### src/rtl/dlp_pkg.sv
// dlp_pkg: shared widths and slot type for the dual-lane pipeline.
package dlp_pkg;
   localparam int DATA_W    = 32;
   localparam int CNT_W     = 16;
   localparam int NUM_LANES = 2;
   typedef logic lane_idx_t;
   typedef struct packed {
      logic              v;
      logic [DATA_W-1:0] d;
   } slot_t;
endpackage

### src/rtl/dual_lane_pipeline_pipe_lane.sv
// pipe_lane: fixed-latency scaling lane with emission counter.
module pipe_lane
   import dlp_pkg::*;
#(
   parameter int          STAGES = 4,
   parameter int unsigned COEFF  = 3
) (
   input  logic              clk,
   input  logic              reset,
   input  logic              hold,
   input  logic              in_v,
   input  logic [DATA_W-1:0] in_d,
   output logic              out_v,
   output logic [DATA_W-1:0] out_d,
   output logic [CNT_W-1:0]  emit_cnt
);
   slot_t             s [STAGES];
   logic [DATA_W-1:0] prod;
   assign prod  = s[0].d * DATA_W'(COEFF);
   assign out_v = s[STAGES-1].v && !hold && !reset;
   assign out_d = out_v ? s[STAGES-1].d : '0;
   // hold freezes every slot and the counter together so nothing is lost or repeated
   always_ff @(posedge clk) begin
      if (reset) begin
         for (int i = 0; i < STAGES; i++) s[i] <= '0;
         emit_cnt <= '0;
      end else if (!hold) begin
         s[0] <= '{v: in_v, d: in_d};
         s[1] <= '{v: s[0].v, d: prod};
         for (int i = 2; i < STAGES; i++) s[i] <= s[i-1];
         emit_cnt <= emit_cnt + CNT_W'(out_v);
      end
   end
endmodule

### src/rtl/dual_lane_pipeline.sv
// dual_lane_pipeline: round-robin / duplicate dispatch of a word stream into two scaling lanes.
module dual_lane_pipeline
   import dlp_pkg::*;
#(
   parameter int          STAGES = 4,
   parameter int unsigned COEFF0 = 3,
   parameter int unsigned COEFF1 = 5
) (
   input  logic              clk,
   input  logic              reset,
   input  logic [DATA_W-1:0] in_data,
   input  logic              in_valid,
   output logic              in_ready,
   input  logic              dup,
   input  logic              hold,
   output logic [DATA_W-1:0] pipeline1_outputs,
   output logic [DATA_W-1:0] pipeline2_outputs,
   output logic [1:0]        valid,
   output logic [CNT_W-1:0]  emit_cnt0,
   output logic [CNT_W-1:0]  emit_cnt1
);
   lane_idx_t rr;
   logic      acc;
   assign in_ready = !hold && !reset;
   assign acc      = in_valid && in_ready;
   always_ff @(posedge clk) begin
      if (reset) rr <= 1'b0;
      else if (acc && !dup) rr <= ~rr;
   end
   pipe_lane #(.STAGES(STAGES), .COEFF(COEFF0)) u_lane0 (
      .clk(clk), .reset(reset), .hold(hold),
      .in_v(acc && (dup || rr == 1'b0)), .in_d(in_data),
      .out_v(valid[0]), .out_d(pipeline1_outputs), .emit_cnt(emit_cnt0)
   );
   pipe_lane #(.STAGES(STAGES), .COEFF(COEFF1)) u_lane1 (
      .clk(clk), .reset(reset), .hold(hold),
      .in_v(acc && (dup || rr == 1'b1)), .in_d(in_data),
      .out_v(valid[1]), .out_d(pipeline2_outputs), .emit_cnt(emit_cnt1)
   );
endmodule

### config.mk
export PLATFORM = ihp-sg13g2
export DESIGN_NAME = dual_lane_pipeline
export DESIGN_NICKNAME = d
export VERILOG_FILES = /design/src/rtl/dlp_pkg.sv /design/src/rtl/dual_lane_pipeline_pipe_lane.sv /design/src/rtl/dual_lane_pipeline.sv
export SDC_FILE = /design/constraint.sdc
export NUM_CORES = 1
export LEC_CHECK = 0
export BUFFER_PORTS_ARGS = -buffer_cell sg13g2_buf_2
export CAP_MARGIN = 20
export CORE_MARGIN = 20
export CORE_UTILIZATION = 38
export DETAILED_ROUTE_END_ITERATION = 8
export PLACE_DENSITY_LB_ADDON = 0.15
export SLEW_MARGIN = 25
export SYNTH_ARGS = -nofsm -noshare
export SYNTH_HDL_FRONTEND = slang
export SYNTH_SLANG_ARGS = --single-unit
### constraint.sdc
create_clock -name clk -period 3.3 [get_ports clk]
set_input_delay 0.66 -clock clk [delete_from_list [all_inputs] [get_ports clk]]
set_output_delay 0.66 -clock clk [all_outputs]
set_load 0.005 [all_outputs]
After elaboration in Yosys (flattened, before gate mapping)
Memories as Yosys holds them, arrays and structs flattened.
Index checks and enable logic that the tools add are counted.
- output and inout bits: 99
- memories kept: 2
- word-level logic and storage cells: 47
- input bits: 37
- memory bits (writable): 264
- register bits: 33
- $add $sub $neg: 2
- multiply operators: 2
- bitwise logic cells: 9
- reductions and logical operators: 14
- multiplexer cells: 15
- memories (memory ; depth ; width ; rd ports ; clocked after Yosys merged registers in ; wr ports ; line ; source):
    u_lane0.s ; 4 ; 33 ; 4 ; 0 ; 4 ; dual_lane_pipeline_pipe_lane.sv:17 ; slot_t s [STAGES];
    u_lane1.s ; 4 ; 33 ; 4 ; 0 ; 4 ; dual_lane_pipeline_pipe_lane.sv:17 ;
- operators with widths (kind ; count):
    two-way mux 33 bit ; 8
    two-way mux 32 bit ; 2
    adder 16 x 1 -> 16 bit ; 2
    multiplier 32 x 2 -> 32 bit (second input constant) ; 1
    multiplier 32 x 3 -> 32 bit (second input constant) ; 1
    logical AND 1 bit ; 9
    OR 1 bit ; 8
    two-way mux 1 bit ; 5
    logical NOT 1 bit ; 3
    logical OR 1 bit ; 2
    NOT 1 bit ; 1

Longest topological paths before layout
Gate-level depths: netlist of run 1.
- word-level depth: 5
- depth in mapped cells: 21
- gate-level depth less buffers: 16

Hierarchy
A second synthesis of run 1 with hierarchy kept.
- cells, all modules: 2238
- area total of the unflattened synthesis: 32411.4 µm²
- by module, submodules not included (module ; cells an instance ; area each (µm²) ; times used):
    pipe_lane (u_lane1) ; 1241 ; 17519.2 ; 1
    pipe_lane (u_lane0) ; 985 ; 14752.5 ; 1
    dual_lane_pipeline ; 12 ; 139.7 ; 1

Worst setup path after synthesis of run 1
Ideal clock, no wire load.
- path kind: input to register
- start: input reset
- end: register u_lane1.emit_cnt[15]
- data arrival time: 2.687 ns
- stages on the path: 20
- library setup time: 0.122 ns
- buffers on the path: 7
- slack: 0.491 ns
- path through: buf_1 -> nor2_1 -> buf_1 -> and2_1 -> buf_1 -> nand4_1 -> nor2_1 -> and2_1 -> buf_1 -> and3_1 -> buf_1 -> nand3_1 -> nor2_1 -> and2_1 -> buf_1 -> and3_1 -> buf_1 -> nand3_1 -> xor2_1 -> nor2_1
- word-level cells in the longest chain between the ends: 3
- RTL lines (element ; line ; source):
    start: declaration ; dual_lane_pipeline.sv:10 ; input logic reset,
    logical NOT 1 bit ; dual_lane_pipeline_pipe_lane.sv:20 ; assign out_v = s[STAGES-1].v && !hold && !reset;
    logical AND 1 bit ; dual_lane_pipeline_pipe_lane.sv:20 ;
    adder 16 x 1 -> 16 bit ; dual_lane_pipeline_pipe_lane.sv:31 ; emit_cnt <= emit_cnt + CNT_W'(out_v);
    end signal: assignment ; dual_lane_pipeline_pipe_lane.sv:31 ;
    end: declaration ; dual_lane_pipeline_pipe_lane.sv:15 ; output logic [CNT_W-1:0] emit_cnt
Several ways; a longest one is shown, not always the timed one.
A chain may end at the register's enable or synchronous reset.

==> report_table.html, run 1 <==
<table>
<tr><th>Metric</th><th>Value</th></tr>
<tr><th colspan="2">Layout</th></tr>
<tr><td>Share of cells above drive strength 1</td><td>7.85%</td></tr>
<tr><td>Total of fill cells in the finished design</td><td>approximately 4,700</td></tr>
<tr><td>Cell Count, Final, Fillers Out</td><td>2,561</td></tr>
<tr><td>Multi-input gate area in the final layout</td><td>14,300 µm²</td></tr>
<tr><td>Nets@finish</td><td>roughly 2,600</td></tr>
<tr><td>Register Area</td><td>between 10,000 and 15,000 µm²</td></tr>
<tr><td>Synthesis-to-finish area growth</td><td>17.6%</td></tr>
<tr><td>Antenna cell count</td><td>0</td></tr>
<tr><th colspan="2">Timing</th></tr>
<tr><td>Tcrit/Tclk final</td><td>92.2%</td></tr>
<tr><td>Relative max-transition margin</td><td>82.2%</td></tr>
<tr><td>Final Hold Vio Count</td><td>0</td></tr>
<tr><td>Maximum clock frequency</td><td>329 MHz</td></tr>
<tr><td>Pins over their fanout limit</td><td>0</td></tr>
<tr><td>Minimum hold slack</td><td>0.292 ns</td></tr>
<tr><td>Final Critical Period</td><td>3.04 ns</td></tr>
<tr><td>Min setup slack post-route</td><td>0.257 ns</td></tr>
<tr><td>Final total negative setup slack</td><td>0 ns</td></tr>
<tr><td>Final setup violation count</td><td>0</td></tr>
<tr><td>Max-slew violation total from the final report</td><td>0</td></tr>
<tr><td>RSZ-0062 raised after global routing</td><td>no</td></tr>
<tr><td>Post-route clock skew</td><td>0.0195 ns</td></tr>
<tr><td>Actual transition at the worst max-transition pin</td><td>0.447 ns</td></tr>
<tr><th colspan="2">GRT</th></tr>
<tr><td>Vias in the first global route</td><td>between 15,000 and 20,000</td></tr>
<tr><td>Metal3 track demand over resource in global routing</td><td>between 10% and 20%</td></tr>
<tr><td>GR Metal4 Demand/Resource</td><td>less than 1%</td></tr>
<tr><td>Maximum number of pins on one net before global-route repair</td><td>9</td></tr>
<tr><td>Wire length of the first global-routing pass</td><td>approximately 96,000 µm</td></tr>
<tr><td>Initial antenna violation count</td><td>0</td></tr>
<tr><td>Total global routing overflow</td><td>0</td></tr>
<tr><td>Total track usage</td><td>7.76%</td></tr>
<tr><td>Layer carrying the most global-route usage</td><td>Metal2</td></tr>
<tr><td>Metal2 track demand over resource</td><td>between 10% and 20%</td></tr>
<tr><th colspan="2">Power</th></tr>
<tr><td>Static leakage power</td><td>2680 nW</td></tr>
<tr><td>P per Cell Area</td><td>233 nW/µm²</td></tr>
<tr><td>Peak supply drop</td><td>10,600 µV</td></tr>
<tr><td>Overall power after layout</td><td>around 0.0080 W</td></tr>
<tr><th colspan="2">Outcome</th></tr>
<tr><td>Outcome</td><td>finished clean</td></tr>
<tr><th colspan="2">Logic synthesis</th></tr>
<tr><td>Count leader, synth</td><td>nand2_1</td></tr>
<tr><td>Synth Warn #</td><td>1</td></tr>
<tr><td>Post-Syn Area</td><td>slightly below 30,000 µm²</td></tr>
<tr><td>Unique cell type count in the Yosys netlist</td><td>35</td></tr>
<tr><td>Synth Flop Type</td><td>dfrbpq_1</td></tr>
<tr><td>Post-synthesis cell count</td><td>2,094</td></tr>
<tr><td>Top cell type's share of synthesized area</td><td>44.0%</td></tr>
<tr><td>Most frequent cells after synthesis</td><td>508 x nand2_1, 284 x a21oi_1, 262 x dfrbpq_1</td></tr>
<tr><td>Avg Inst Size Synth</td><td>around 14 µm²</td></tr>
<tr><td>Total of flip-flops plus latches after synthesis</td><td>262</td></tr>
<tr><td>Top cell type by total area after synthesis</td><td>dfrbpq_1</td></tr>
<tr><td>Sequential share of the synthesized area</td><td>between 40 and 50%</td></tr>
<tr><td>Cell types occupying the most area after synthesis</td><td>dfrbpq_1 44%, nand2_1 13%, a21oi_1 8.8%</td></tr>
<tr><th colspan="2">Route</th></tr>
<tr><td>DRC errors left</td><td>0</td></tr>
<tr><td>Metal2 routed wirelength after detailed routing</td><td>30,000 µm</td></tr>
<tr><td>Routed length per instance</td><td>23.6 µm</td></tr>
<tr><td>Antenna Nets Post-Route</td><td>0</td></tr>
<tr><td>DR vias</td><td>14,200</td></tr>
<tr><td>Iteration-0 DRC Markers</td><td>around 670</td></tr>
<tr><td>Average vias per placed instance</td><td>5.56</td></tr>
<tr><td>Routed length on Metal3</td><td>29,500 µm</td></tr>
<tr><td>Final wirelength</td><td>60,400 µm</td></tr>
<tr><td>WL Metal4</td><td>966 µm</td></tr>
<tr><td>Detailed-router iteration count before antenna repair</td><td>4</td></tr>
<tr><th colspan="2">CTS</th></tr>
<tr><td>Root Buffer</td><td>buf_8</td></tr>
<tr><td>Clk Latency, worst-skew pair</td><td>around 0.33 ns</td></tr>
<tr><td>TritonCTS Buffers</td><td>42</td></tr>
<tr><td>Maximum count of clock buffers along a single path</td><td>3</td></tr>
<tr><td>Clock slew seen by the registers of the worst setup and hold paths</td><td>0.03 ns</td></tr>
<tr><td>Clock tree sinks</td><td>262</td></tr>
<tr><td>Total number of H-tree levels</td><td>3</td></tr>
<tr><td># hold bufs at CTS</td><td>0</td></tr>
<tr><td>CTS tree</td><td>done</td></tr>
<tr><th colspan="2">Floorplanning</th></tr>
<tr><td>CORE AREA</td><td>between 70,000 and 80,000 µm²</td></tr>
<tr><td>Boundary pin count</td><td>136</td></tr>
<tr><td>Number of standard-cell rows in the floorplan</td><td>72</td></tr>
<tr><td>Floorplan die height</td><td>317 µm</td></tr>
<tr><td>Die outline width</td><td>317 µm</td></tr>
<tr><td>TAP cells</td><td>0</td></tr>
<tr><td>Starting density of the core</td><td>38.7%</td></tr>
<tr><td>Die Area</td><td>~100,000 µm²</td></tr>
<tr><th colspan="2">Placed design</th></tr>
<tr><td>Placed Instances</td><td>2,505</td></tr>
<tr><td>Placer Congestion</td><td>0.510</td></tr>
<tr><td>Minimum setup slack after placement</td><td>about 0.22 ns</td></tr>
<tr><td>Estimated wirelength of the detail-placed design</td><td>48,400 µm</td></tr>
<tr><td>Count of buffers inserted at the top-level ports</td><td>135</td></tr>
<tr><th colspan="2">Critical path</th></tr>
<tr><td>Worst setup SP type</td><td>flip-flop</td></tr>
<tr><td>CP peak stage delay</td><td>0.36 ns</td></tr>
<tr><td>Worst path required time</td><td>approximately 3.5 ns</td></tr>
<tr><td>Cell with the largest stage delay on the worst path</td><td>a221oi_1</td></tr>
<tr><td>CP Class</td><td>flip-flop to flip-flop</td></tr>
<tr><td>Largest fanout of any net on the critical path</td><td>8</td></tr>
<tr><td>Data arrival, critical path</td><td>3.24 ns</td></tr>
<tr><td>Crit path capture type</td><td>flip-flop</td></tr>
<tr><td>Critical-path cell list</td><td>buf_2 -&gt; buf_1 -&gt; a21oi_1 -&gt; o21ai_1 -&gt; o21ai_1 -&gt; a21oi_2 -&gt; nor4_2 -&gt; buf_1 -&gt; a21oi_1 -&gt; nand2_1 -&gt; a22oi_1 -&gt; a21o_1 -&gt; nand3_1 -&gt; a221oi_1 -&gt; o21ai_1 -&gt; a221oi_1 -&gt; xnor2_1 -&gt; a21oi_1</td></tr>
<tr><th colspan="2">Worst hold path</th></tr>
<tr><td>Type of the worst min-delay path</td><td>flip-flop to flip-flop</td></tr>
<tr><th colspan="2">Run</th></tr>
<tr><td>Total of max-cap violations</td><td>0</td></tr>
</table>
## final timing paths
path | start | endpoint | slack (ns) | cells after the start
worst max-delay path | u_lane0.s[0][5] | u_lane1.s[0][63] | 0.26 | 18
worst min-delay path | u_lane0.s[2][7] | u_lane0.s[2][7] | 0.29 | 2
worst max register to register | u_lane0.s[0][5] | u_lane1.s[0][63] | 0.26 | 18
worst min register to register | u_lane0.s[2][7] | u_lane0.s[2][7] | 0.29 | 2
## where the power goes
part	switching (W)	internal, W	total (W)
Clock	0.000995	0.00195	0.00295
Combinational	0.000379	0.000192	0.000571
Sequential	0.0000463	0.00443	0.00447
Total	0.00142	0.00657	0.00800
## metal layers
metal | up-vias | share of wire, %
Metal2 | 6282 | 50
Metal5 | - | 0.0099
Metal3 | 205 | 49
Metal4 | 2 | 1.6
Metal1 | 7755 | -
## stage by stage
stage	util, %	instance area (µm²)
floorplan	-	31000
global placement	42.8	32200
detailed placement	42.8	32200
CTS	45.5	34200
global route	45.6	34300
finish	45.6	34300
## sequential cells by signal (all words and copies together), names as in the netlist
| register | flops |
|---|---|
| u_lane0.s | 132 |
| u_lane1.emit_cnt | 16 |
| u_lane1.s | 97 |
| rr | 1 |
| u_lane0.emit_cnt | 16 |
## cells by family (layout without fill, tap and decap cells)
kind of cell	Yosys count	after routing	synth area share [%]
simple gates	957	957	26.4
other cells	1	262	0.0249
buf+inv	256	462	6.78
flops	262	262	44.0
xor+xnor	138	138	6.87
mux	3	3	0.187
compound gates	477	477	15.7
## cells in the final DEF, fill, tap and decap left out, types with 4 or more instances in the layout
cell      count
nand2_1     508
a21oi_1     284
dfrbpq_1    262
tiehi       262
buf_1       232
nor2_1      157
buf_2       141
o21ai_1     117
xnor2_1     110
and2_1      105
nand3_1      45
buf_16       40
inv_1        36
a22oi_1      32
xor2_1       28
nor3_1       27
nand4_1      25
a221oi_1     22
a21o_1       19
nor2b_1      18
nand2b_1     17
or2_1        16
and3_1       11
nand3b_1     11
buf_8         9
nor4_1        6
and4_1        4
## critical path: cells and delay by family (launching register included)
kind	cells	cell delay (ns)
and+or+nand+nor	3	0.30
buffers and inverters	3	0.45
AOI/OAI and AO/OA	11	1.75
DFF	1	0.24
xor gates and xnor gates	1	0.13
## timing repair
| action | 4_1_cts | 5_1_grt |
|---|---|---|
| endpoints found under the setup margin | 0 | 3 |
| setup buffers | 0 | 6 |
| resized for setup | 0 | 0 |
## layout make-up
type	count	area share [%]
Tie cell	262	5.55
Clock inverter	1	0.0212
Multi-Input combinational cell	1575	41.8
Inverter	39	0.646
Timing Repair Buffer	373	8.64
Sequential cell	262	37.4
Clock buffer	49	5.91
(Power assumes the default switching activity.)
==> inputs of run 2 (changes only) <==
--- a/config.mk
+++ b/config.mk
@@ -8,7 +8,7 @@
 export BUFFER_PORTS_ARGS = -buffer_cell sg13g2_buf_2
 export CAP_MARGIN = 20
 export CORE_MARGIN = 20
-export CORE_UTILIZATION = 38
+export CORE_UTILIZATION = 50
 export DETAILED_ROUTE_END_ITERATION = 8
 export PLACE_DENSITY_LB_ADDON = 0.15
 export SLEW_MARGIN = 25
==> run 2 against run 1 <==
Register-to-register slack about the same. Via count up 1.6%. Critical endpoint is now u_lane1.s[0][60]. Global-route usage up 1.5 points.
==> report_table.html, run 2 (same netlist as run 1, synthesis figures left out) <==
<table>
<tr><th>Metric</th><th>Value</th></tr>
<tr><th colspan="2">GRT</th></tr>
<tr><td>Vias in the first global route</td><td>15,000 (-0.76%)</td></tr>
<tr><td>Total global routing overflow</td><td>0 (unchanged)</td></tr>
<tr><td>Maximum number of pins on one net before global-route repair</td><td>9 (unchanged)</td></tr>
<tr><td>Total track usage</td><td>9.29% (+1.5 points)</td></tr>
<tr><td>Wire length of the first global-routing pass</td><td>92,100 µm (-4.1%)</td></tr>
<tr><td>Initial antenna violation count</td><td>0 (unchanged)</td></tr>
<tr><th colspan="2">Layout</th></tr>
<tr><td>Top library cells by usage in the layout, fill and taps aside</td><td>508 x nand2_1, 284 x a21oi_1, 262 x dfrbpq_1, 262 x tiehi, 226 x buf_1</td></tr>
<tr><td>Synthesis-to-finish area growth</td><td>17.4%</td></tr>
<tr><td>Cell Count, Final, Fillers Out</td><td>2,554 (-0.27%)</td></tr>
<tr><td>Total of fill cells in the finished design</td><td>3,174 (-33%)</td></tr>
<tr><td>Antenna cell count</td><td>0 (unchanged)</td></tr>
<tr><td>Most frequent standard cell in the layout excluding fill and tap cells</td><td>nand2_1</td></tr>
<tr><td>Share of cells above drive strength 1</td><td>7.83% (-0.018 points)</td></tr>
<tr><td>Register Area</td><td>12,800 µm² (unchanged)</td></tr>
<tr><td>Nets@finish</td><td>2,585 (-0.27%)</td></tr>
<tr><td>Leading registers by flop count</td><td>u_lane0.s: 132 flops, u_lane1.s: 97 flops</td></tr>
<tr><td>Register bank with the most flops</td><td>u_lane0.s</td></tr>
<tr><td>Number of flip-flops under the largest register name</td><td>132 (unchanged)</td></tr>
<tr><td>Multi-input gate area in the final layout</td><td>14,300 µm² (unchanged)</td></tr>
<tr><th colspan="2">Placed design</th></tr>
<tr><td>Estimated wirelength of the detail-placed design</td><td>45,600 µm (-5.8%)</td></tr>
<tr><td>Placer Congestion</td><td>0.535 (+4.9%)</td></tr>
<tr><td>Count of buffers inserted at the top-level ports</td><td>135 (unchanged)</td></tr>
<tr><td>Placed Instances</td><td>2,502 (-0.12%)</td></tr>
<tr><th colspan="2">Timing</th></tr>
<tr><td>Final total negative setup slack</td><td>0 ns (unchanged)</td></tr>
<tr><td>RSZ-0062 raised after global routing</td><td>no</td></tr>
<tr><td>Max-slew violation total from the final report</td><td>0 (unchanged)</td></tr>
<tr><td>Pins over their fanout limit</td><td>0 (unchanged)</td></tr>
<tr><td>Final Hold Vio Count</td><td>0 (unchanged)</td></tr>
<tr><td>Final setup violation count</td><td>0 (unchanged)</td></tr>
<tr><td>Relative max-transition margin</td><td>83.5% (+1.3 points)</td></tr>
<tr><td>Post-route clock skew</td><td>0.0179 ns (-0.00167 ns)</td></tr>
<tr><td>Final Critical Period</td><td>3.03 ns (-0.00925 ns)</td></tr>
<tr><td>Maximum clock frequency</td><td>330 MHz (+0.31%)</td></tr>
<tr><td>Tcrit/Tclk final</td><td>91.9% (-0.28 points)</td></tr>
<tr><td>Actual transition at the worst max-transition pin</td><td>0.415 ns (-0.0323 ns)</td></tr>
<tr><th colspan="2">Route</th></tr>
<tr><td>Final wirelength</td><td>57,000 µm (-5.7%)</td></tr>
<tr><td>DRC errors left</td><td>0 (unchanged)</td></tr>
<tr><td>Iteration-0 DRC Markers</td><td>705 (+5.4%)</td></tr>
<tr><td>Metal2 routed wirelength after detailed routing</td><td>28,800 µm (-4.2%)</td></tr>
<tr><td>Detailed-router iteration count before antenna repair</td><td>5 (+1)</td></tr>
<tr><td>Routed length on Metal3</td><td>26,800 µm (-9.0%)</td></tr>
<tr><td>Antenna Nets Post-Route</td><td>0 (unchanged)</td></tr>
<tr><td>Routed length per instance</td><td>22.3 µm (-5.4%)</td></tr>
<tr><td>WL Metal4</td><td>1410 µm (+46%)</td></tr>
<tr><td>Average vias per placed instance</td><td>5.67 (+1.9%)</td></tr>
<tr><td>DR vias</td><td>14,500 (+1.6%)</td></tr>
<tr><th colspan="2">CTS</th></tr>
<tr><td>TritonCTS Buffers</td><td>42 (unchanged)</td></tr>
<tr><td>CTS tree</td><td>done</td></tr>
<tr><td>Clock slew seen by the registers of the worst setup and hold paths</td><td>0.03 ns (about the same)</td></tr>
<tr><td>Root Buffer</td><td>buf_8</td></tr>
<tr><td># hold bufs at CTS</td><td>0 (unchanged)</td></tr>
<tr><td>Clock tree sinks</td><td>262 (unchanged)</td></tr>
<tr><td>Post-cts repair resize count</td><td>0 (unchanged)</td></tr>
<tr><td>Total number of H-tree levels</td><td>3 (unchanged)</td></tr>
<tr><td>Clk Latency, worst-skew pair</td><td>0.31 ns (-0.02 ns)</td></tr>
<tr><td>Maximum count of clock buffers along a single path</td><td>3 (unchanged)</td></tr>
<tr><th colspan="2">Worst hold path</th></tr>
<tr><td>Worst Hold Launch</td><td>u_lane0.s[2][9]</td></tr>
<tr><td>Hold Path Depth</td><td>2 (unchanged)</td></tr>
<tr><td>Hold Path End</td><td>u_lane0.s[2][9]</td></tr>
<tr><td>Type of the worst min-delay path</td><td>flip-flop to flip-flop</td></tr>
<tr><th colspan="2">Power</th></tr>
<tr><td>Peak supply drop</td><td>4740 µV (-55%)</td></tr>
<tr><td>P per Cell Area</td><td>233 nW/µm² (-0.17%)</td></tr>
<tr><td>Static leakage power</td><td>1590 nW (-41%)</td></tr>
<tr><th colspan="2">Floorplanning</th></tr>
<tr><td>Boundary pin count</td><td>136 (unchanged)</td></tr>
<tr><td>Die Area</td><td>79,200 µm² (-21%)</td></tr>
<tr><td>Floorplan die height</td><td>281 µm (-11%)</td></tr>
<tr><td>TAP cells</td><td>0 (unchanged)</td></tr>
<tr><td>CORE AREA</td><td>57,400 µm² (-24%)</td></tr>
<tr><td>Die outline width</td><td>281 µm (-11%)</td></tr>
<tr><td>Number of standard-cell rows in the floorplan</td><td>63 (-13%)</td></tr>
<tr><td>Starting density of the core</td><td>50.8% (+12 points)</td></tr>
<tr><th colspan="2">Critical path</th></tr>
<tr><td>Data arrival, critical path</td><td>3.23 ns (about the same)</td></tr>
<tr><td>Cell type group with the largest total delay on the critical path</td><td>compound AO/OA/AOI/OAI gates</td></tr>
<tr><td>Worst path required time</td><td>3.50 ns (about the same)</td></tr>
<tr><td>CP peak stage delay</td><td>0.32 ns (-0.04 ns)</td></tr>
<tr><td>Cell with the largest stage delay on the worst path</td><td>nor4_1</td></tr>
<tr><td>Crit path buffers/inverters</td><td>1 (-2)</td></tr>
<tr><td>FF-to-FF setup slack</td><td>0.27 ns (about the same)</td></tr>
<tr><td>Crit path capture type</td><td>flip-flop</td></tr>
<tr><td>Largest fanout of any net on the critical path</td><td>6 (-2)</td></tr>
<tr><td>Critical-path cell list</td><td>buf_1 -&gt; o21ai_1 -&gt; a21o_1 -&gt; nand3_1 -&gt; a221oi_1 -&gt; nor2b_1 -&gt; nor4_1 -&gt; nor4_1 -&gt; nor4_2 -&gt; a22oi_1 -&gt; a21o_1 -&gt; o21ai_1 -&gt; nand3_1 -&gt; a221oi_1 -&gt; xnor2_1 -&gt; a21oi_1 -&gt; nor2_2</td></tr>
<tr><td>FF-to-FF path depth</td><td>17 (-1)</td></tr>
<tr><td>RR Startpoint</td><td>u_lane0.s[0][7]</td></tr>
<tr><td>Worst setup SP type</td><td>flip-flop</td></tr>
<tr><td>CP Class</td><td>flip-flop to flip-flop</td></tr>
<tr><td>Reg-to-reg endpoint</td><td>u_lane1.s[0][60]</td></tr>
<tr><th colspan="2">Run</th></tr>
<tr><td>Total of max-cap violations</td><td>0 (unchanged)</td></tr>
<tr><th colspan="2">Outcome</th></tr>
<tr><td>Outcome</td><td>finished clean</td></tr>
</table>
## run 2: stage by stage
stage          cell area [µm²]  worst slack (ns)  util [%]  hold slack [ns]  power (W)
2_1_floorplan            31000             0.491         -            0.273    0.00491
3_3_place_gp             32200             0.423      56.1            0.284    0.00506
3_5_place_dp             32200             0.279      56.1            0.289    0.00507
4_1_cts                  34200             0.265      59.6            0.293    0.00800
5_1_grt                  34200            0.0346      59.7            0.308    0.00819
6_report                 34200             0.266      59.7            0.296    0.00797
## run 2: worst max path at each step
stage,cells past startpoint,slack (ns),startpoint,to
final,17,0.27,u_lane0.s[0][7],u_lane1.s[0][60]
after global routing,17,0.03,u_lane0.s[0][9],u_lane1.s[0][60]
after global placement,18,0.42,u_lane0.s[0][9],u_lane1.s[0][63]
after CTS,18,0.27,u_lane0.s[0][9],u_lane1.s[0][63]
after detailed placement,18,0.28,u_lane0.s[0][9],u_lane1.s[0][63]
after floorplan,20,0.49,reset,u_lane1.emit_cnt[15]
## run 2: worst reg2reg max path, stage by stage, from the launching register on
cell and delay [ns]:
dfrbpq_1 0.22, buf_1 0.14, o21ai_1 0.11, a21o_1 0.16, nand3_1 0.11, a221oi_1 0.21
nor2b_1 0.12, nor4_1 0.32, nor4_1 0.12, nor4_2 0.28, a22oi_1 0.14, a21o_1 0.20
o21ai_1 0.08, nand3_1 0.16, a221oi_1 0.26, xnor2_1 0.15, a21oi_1 0.10, nor2_2 0.05
## run 2: where the power goes
part | total (W) | internal, W | switching, W
Combinational | 0.000561 | 0.000192 | 0.000369
Clock | 0.00293 | 0.00195 | 0.000976
Sequential | 0.00448 | 0.00443 | 0.0000506
## run 2: routing by layer
metal | GRT usage, % | vias to the layer above | part of all wire (%)
Metal1 | - | 7743 | -
Metal2 | 21.9 | 6473 | 50
Metal3 | 15.8 | 255 | 47
Metal4 | 0.0866 | 6 | 2.5
Metal5 | 0 | - | 0.039
## run 2: layout make-up
cell class / instances / area share, %
Tie cell: 262 / 5.55
Multi-Input combinational cell: 1575 / 41.9
Clock buffer: 49 / 5.92
Inverter: 39 / 0.647
Sequential cell: 262 / 37.5
Clock inverter: 1 / 0.0212
Timing Repair Buffer: 366 / 8.50
## run 2: timing repair
action	in CTS	in global routing
setup buffers	0	2
hold endpoints to repair	0	0
endpoints found under the setup margin	0	2
==> inputs of run 3 (changes only) <==
==> constraint.sdc (replaced) <==
create_clock -name clk -period 3.3 [get_ports clk]
set_input_delay 0.33 -clock clk [delete_from_list [all_inputs] [get_ports clk]]
set_output_delay 0.33 -clock clk [all_outputs]
set_load 0.005 [all_outputs]
==> run 3 against run 2 <==
First-iteration DRC count increased by 8.9%. Design area hardly changed. Via count is 0.20% higher. Sequential share of layout area hardly changed. Register-to-register slack is essentially flat. Clock skew decreased by 0.0013 ns. Global-route usage is 0.076 points higher. Setup slack got worse by 0.0068 ns. Combinational power about the same. Maximum frequency is 0.22% lower. Final cell count decreased by 0.16%. Die area unchanged. Critical path type unchanged. Largest power group unchanged.
==> report_table.html, run 3 (same netlist as run 1, synthesis figures left out) <==
<table>
<tr><th>Metric</th><th>Value</th></tr>
<tr><th colspan="2">Timing</th></tr>
<tr><td>Pins over their fanout limit</td><td>0 (unchanged)</td></tr>
<tr><td>Post-route clock skew</td><td>0.0165 ns (-0.00134 ns)</td></tr>
<tr><td>Relative max-transition margin</td><td>83.9% (+0.43 points)</td></tr>
<tr><td>Maximum clock frequency</td><td>329 MHz (-0.22%)</td></tr>
<tr><td>Minimum hold slack</td><td>0.183 ns (-0.113 ns)</td></tr>
<tr><td>Actual transition at the worst max-transition pin</td><td>0.404 ns (-0.0108 ns)</td></tr>
<tr><td>Max-slew violation total from the final report</td><td>0 (unchanged)</td></tr>
<tr><td>Final Hold Vio Count</td><td>0 (unchanged)</td></tr>
<tr><td>Tcrit/Tclk final</td><td>92.1% (+0.21 points)</td></tr>
<tr><td>Final Critical Period</td><td>3.04 ns (+0.00682 ns)</td></tr>
<tr><td>Final setup violation count</td><td>0 (unchanged)</td></tr>
<tr><th colspan="2">CTS</th></tr>
<tr><td>Total number of H-tree levels</td><td>3 (unchanged)</td></tr>
<tr><td>TritonCTS Buffers</td><td>42 (unchanged)</td></tr>
<tr><td>Clk Latency, worst-skew pair</td><td>0.32 ns (about the same)</td></tr>
<tr><td>Clock tree sinks</td><td>262 (unchanged)</td></tr>
<tr><td>Root Buffer</td><td>buf_8</td></tr>
<tr><td>Maximum count of clock buffers along a single path</td><td>3 (unchanged)</td></tr>
<tr><td>Clock slew seen by the registers of the worst setup and hold paths</td><td>0.03 ns (about the same)</td></tr>
<tr><td># hold bufs at CTS</td><td>0 (unchanged)</td></tr>
<tr><td>CTS tree</td><td>done</td></tr>
<tr><th colspan="2">Outcome</th></tr>
<tr><td>Outcome</td><td>finished clean</td></tr>
<tr><th colspan="2">Placed design</th></tr>
<tr><td>Count of buffers inserted at the top-level ports</td><td>135 (unchanged)</td></tr>
<tr><td>Placer Congestion</td><td>0.539 (+0.78%)</td></tr>
<tr><td>Placed Instances</td><td>2,498 (-0.16%)</td></tr>
<tr><td>Estimated wirelength of the detail-placed design</td><td>45,400 µm (-0.39%)</td></tr>
<tr><th colspan="2">GRT</th></tr>
<tr><td>Vias in the first global route</td><td>15,000 (+0.027%)</td></tr>
<tr><td>Initial antenna violation count</td><td>0 (unchanged)</td></tr>
<tr><td>Wire length of the first global-routing pass</td><td>92,600 µm (+0.45%)</td></tr>
<tr><td>Maximum number of pins on one net before global-route repair</td><td>9 (unchanged)</td></tr>
<tr><td>Total track usage</td><td>9.37% (+0.076 points)</td></tr>
<tr><td>Total global routing overflow</td><td>0 (unchanged)</td></tr>
<tr><th colspan="2">Critical path</th></tr>
<tr><td>Critical-path cell list</td><td>buf_1 -&gt; and2_1 -&gt; o21ai_1 -&gt; o21ai_1 -&gt; nand4_1 -&gt; a21oi_2 -&gt; nor4_2 -&gt; buf_1 -&gt; a21oi_1 -&gt; nand2_1 -&gt; a22oi_1 -&gt; a21o_1 -&gt; nand3_1 -&gt; a221oi_1 -&gt; o21ai_1 -&gt; a221oi_1 -&gt; xnor2_1 -&gt; a21oi_1</td></tr>
<tr><td>CP peak stage delay</td><td>0.35 ns (+0.03 ns)</td></tr>
<tr><td>Worst setup SP type</td><td>flip-flop</td></tr>
<tr><td>Largest fanout of any net on the critical path</td><td>8 (+2)</td></tr>
<tr><td>Worst path required time</td><td>3.49 ns (about the same)</td></tr>
<tr><td>Crit path capture type</td><td>flip-flop</td></tr>
<tr><td>CP Class</td><td>flip-flop to flip-flop</td></tr>
<tr><td>Crit path top cell by count</td><td>o21ai_1</td></tr>
<tr><td>Cell with the largest stage delay on the worst path</td><td>a221oi_1</td></tr>
<tr><td>Data arrival, critical path</td><td>3.23 ns (about the same)</td></tr>
<tr><th colspan="2">Floorplanning</th></tr>
<tr><td>Die Area</td><td>79,200 µm² (unchanged)</td></tr>
<tr><td>Die outline width</td><td>281 µm (unchanged)</td></tr>
<tr><td>Boundary pin count</td><td>136 (unchanged)</td></tr>
<tr><td>Number of standard-cell rows in the floorplan</td><td>63 (unchanged)</td></tr>
<tr><td>CORE AREA</td><td>57,400 µm² (unchanged)</td></tr>
<tr><td>Starting density of the core</td><td>50.8% (unchanged)</td></tr>
<tr><td>TAP cells</td><td>0 (unchanged)</td></tr>
<tr><td>Floorplan die height</td><td>281 µm (unchanged)</td></tr>
<tr><th colspan="2">Route</th></tr>
<tr><td>DR vias</td><td>14,500 (+0.20%)</td></tr>
<tr><td>Antenna Nets Post-Route</td><td>0 (unchanged)</td></tr>
<tr><td>Routed length per instance</td><td>22.5 µm (+0.89%)</td></tr>
<tr><td>Iteration-0 DRC Markers</td><td>768 (+8.9%)</td></tr>
<tr><td>Average vias per placed instance</td><td>5.69 (+0.36%)</td></tr>
<tr><td>Final wirelength</td><td>57,400 µm (+0.74%)</td></tr>
<tr><td>DRC errors left</td><td>0 (unchanged)</td></tr>
<tr><td>Detailed-router iteration count before antenna repair</td><td>5 (unchanged)</td></tr>
<tr><th colspan="2">Worst hold path</th></tr>
<tr><td>Type of the worst min-delay path</td><td>input pin to flip-flop</td></tr>
<tr><th colspan="2">Layout</th></tr>
<tr><td>Antenna cell count</td><td>0 (unchanged)</td></tr>
<tr><td>Register bank with the most flops</td><td>u_lane0.s</td></tr>
<tr><td>Cell Count, Final, Fillers Out</td><td>2,550 (-0.16%)</td></tr>
<tr><td>Nets@finish</td><td>2,581 (-0.15%)</td></tr>
<tr><td>Top library cells by usage in the layout, fill and taps aside</td><td>508 x nand2_1, 284 x a21oi_1, 262 x dfrbpq_1, 262 x tiehi, 224 x buf_1</td></tr>
<tr><td>Leading registers by flop count</td><td>u_lane0.s: 132 flops, u_lane1.s: 97 flops</td></tr>
<tr><td>Share of cells above drive strength 1</td><td>7.80% (-0.027 points)</td></tr>
<tr><td>Synthesis-to-finish area growth</td><td>17.4% (about the same)</td></tr>
<tr><td>Number of flip-flops under the largest register name</td><td>132 (unchanged)</td></tr>
<tr><td>Most frequent standard cell in the layout excluding fill and tap cells</td><td>nand2_1</td></tr>
<tr><th colspan="2">Power</th></tr>
<tr><td>Peak supply drop</td><td>6720 µV (+42%)</td></tr>
<tr><td>Static leakage power</td><td>1600 nW (+0.29%)</td></tr>
<tr><td>Overall power after layout</td><td>0.00798 W (+0.12%)</td></tr>
<tr><td>P per Cell Area</td><td>233 nW/µm² (+0.18%)</td></tr>
<tr><th colspan="2">Run</th></tr>
<tr><td>Total of max-cap violations</td><td>0 (unchanged)</td></tr>
</table>
[run 3: worst paths after layout]
check | from | to | depth (start not counted) | slack [ns]
setup / recovery | u_lane0.s[0][10] | u_lane1.s[0][63] | 18 | 0.26
hold reg to reg | u_lane0.s[2][2] | u_lane0.s[2][2] | 2 | 0.29
setup reg to reg | u_lane0.s[0][10] | u_lane1.s[0][63] | 18 | 0.26
hold / removal | reset | u_lane0.s[3][16] | 2 | 0.18
[run 3: repair_timing]
item	CTS	global route
endpoints found under the setup margin	0	2
resized for setup	0	1
setup buffers	0	2
hold endpoints to repair	0	0
[run 3: report_power, final]
| group | internal (W) | switching (W) | total (W) |
|---|---|---|---|
| clock network | 0.00195 | 0.000987 | 0.00294 |
| logic | 0.000191 | 0.000367 | 0.000558 |
| registers | 0.00443 | 0.0000518 | 0.00448 |
| total | 0.00657 | 0.00141 | 0.00798 |
[run 3: stage by stage]
step / instance area (µm²) / utilization (%) / worst slack [ns] / setup TNS (ns)
2_1_floorplan: 31000 / - / 0.733 / 0
3_5_place_dp: 32200 / 56.0 / 0.253 / 0
4_1_cts: 34200 / 59.6 / 0.222 / 0
3_3_place_gp: 32200 / 56.0 / 0.409 / 0
5_1_grt: 34200 / 59.6 / -0.00886 / -0.00886
6_report: 34200 / 59.6 / 0.260 / 0
[run 3: routing by layer]
layer   wire, µm  vias to the layer above  track usage, %
Metal5        24                        -               0
Metal3     27200                      277            16.1
Metal1         -                     7741               -
Metal2     28900                     6480            22.0
Metal4      1290                        8          0.0487
[run 3: area by class of cell]
type,instances,area (µm²)
tie cells,262,1900
inverters,39,221
clock inverters,1,7.26
fillers,3175,23200
repair buffers,362,2880
clock buffers,49,2030
flip-flops and latches,262,12800
multi-input cells,1575,14300
[run 3: critical path, delay by kind of cell (launching register included)]
| kind | cells | cell delay [ns] |
|---|---|---|
| compound gates | 10 | 1.53 |
| xor+xnor | 1 | 0.12 |
| buf+inv | 2 | 0.30 |
| simple gates | 5 | 0.70 |
| flops | 1 | 0.26 |
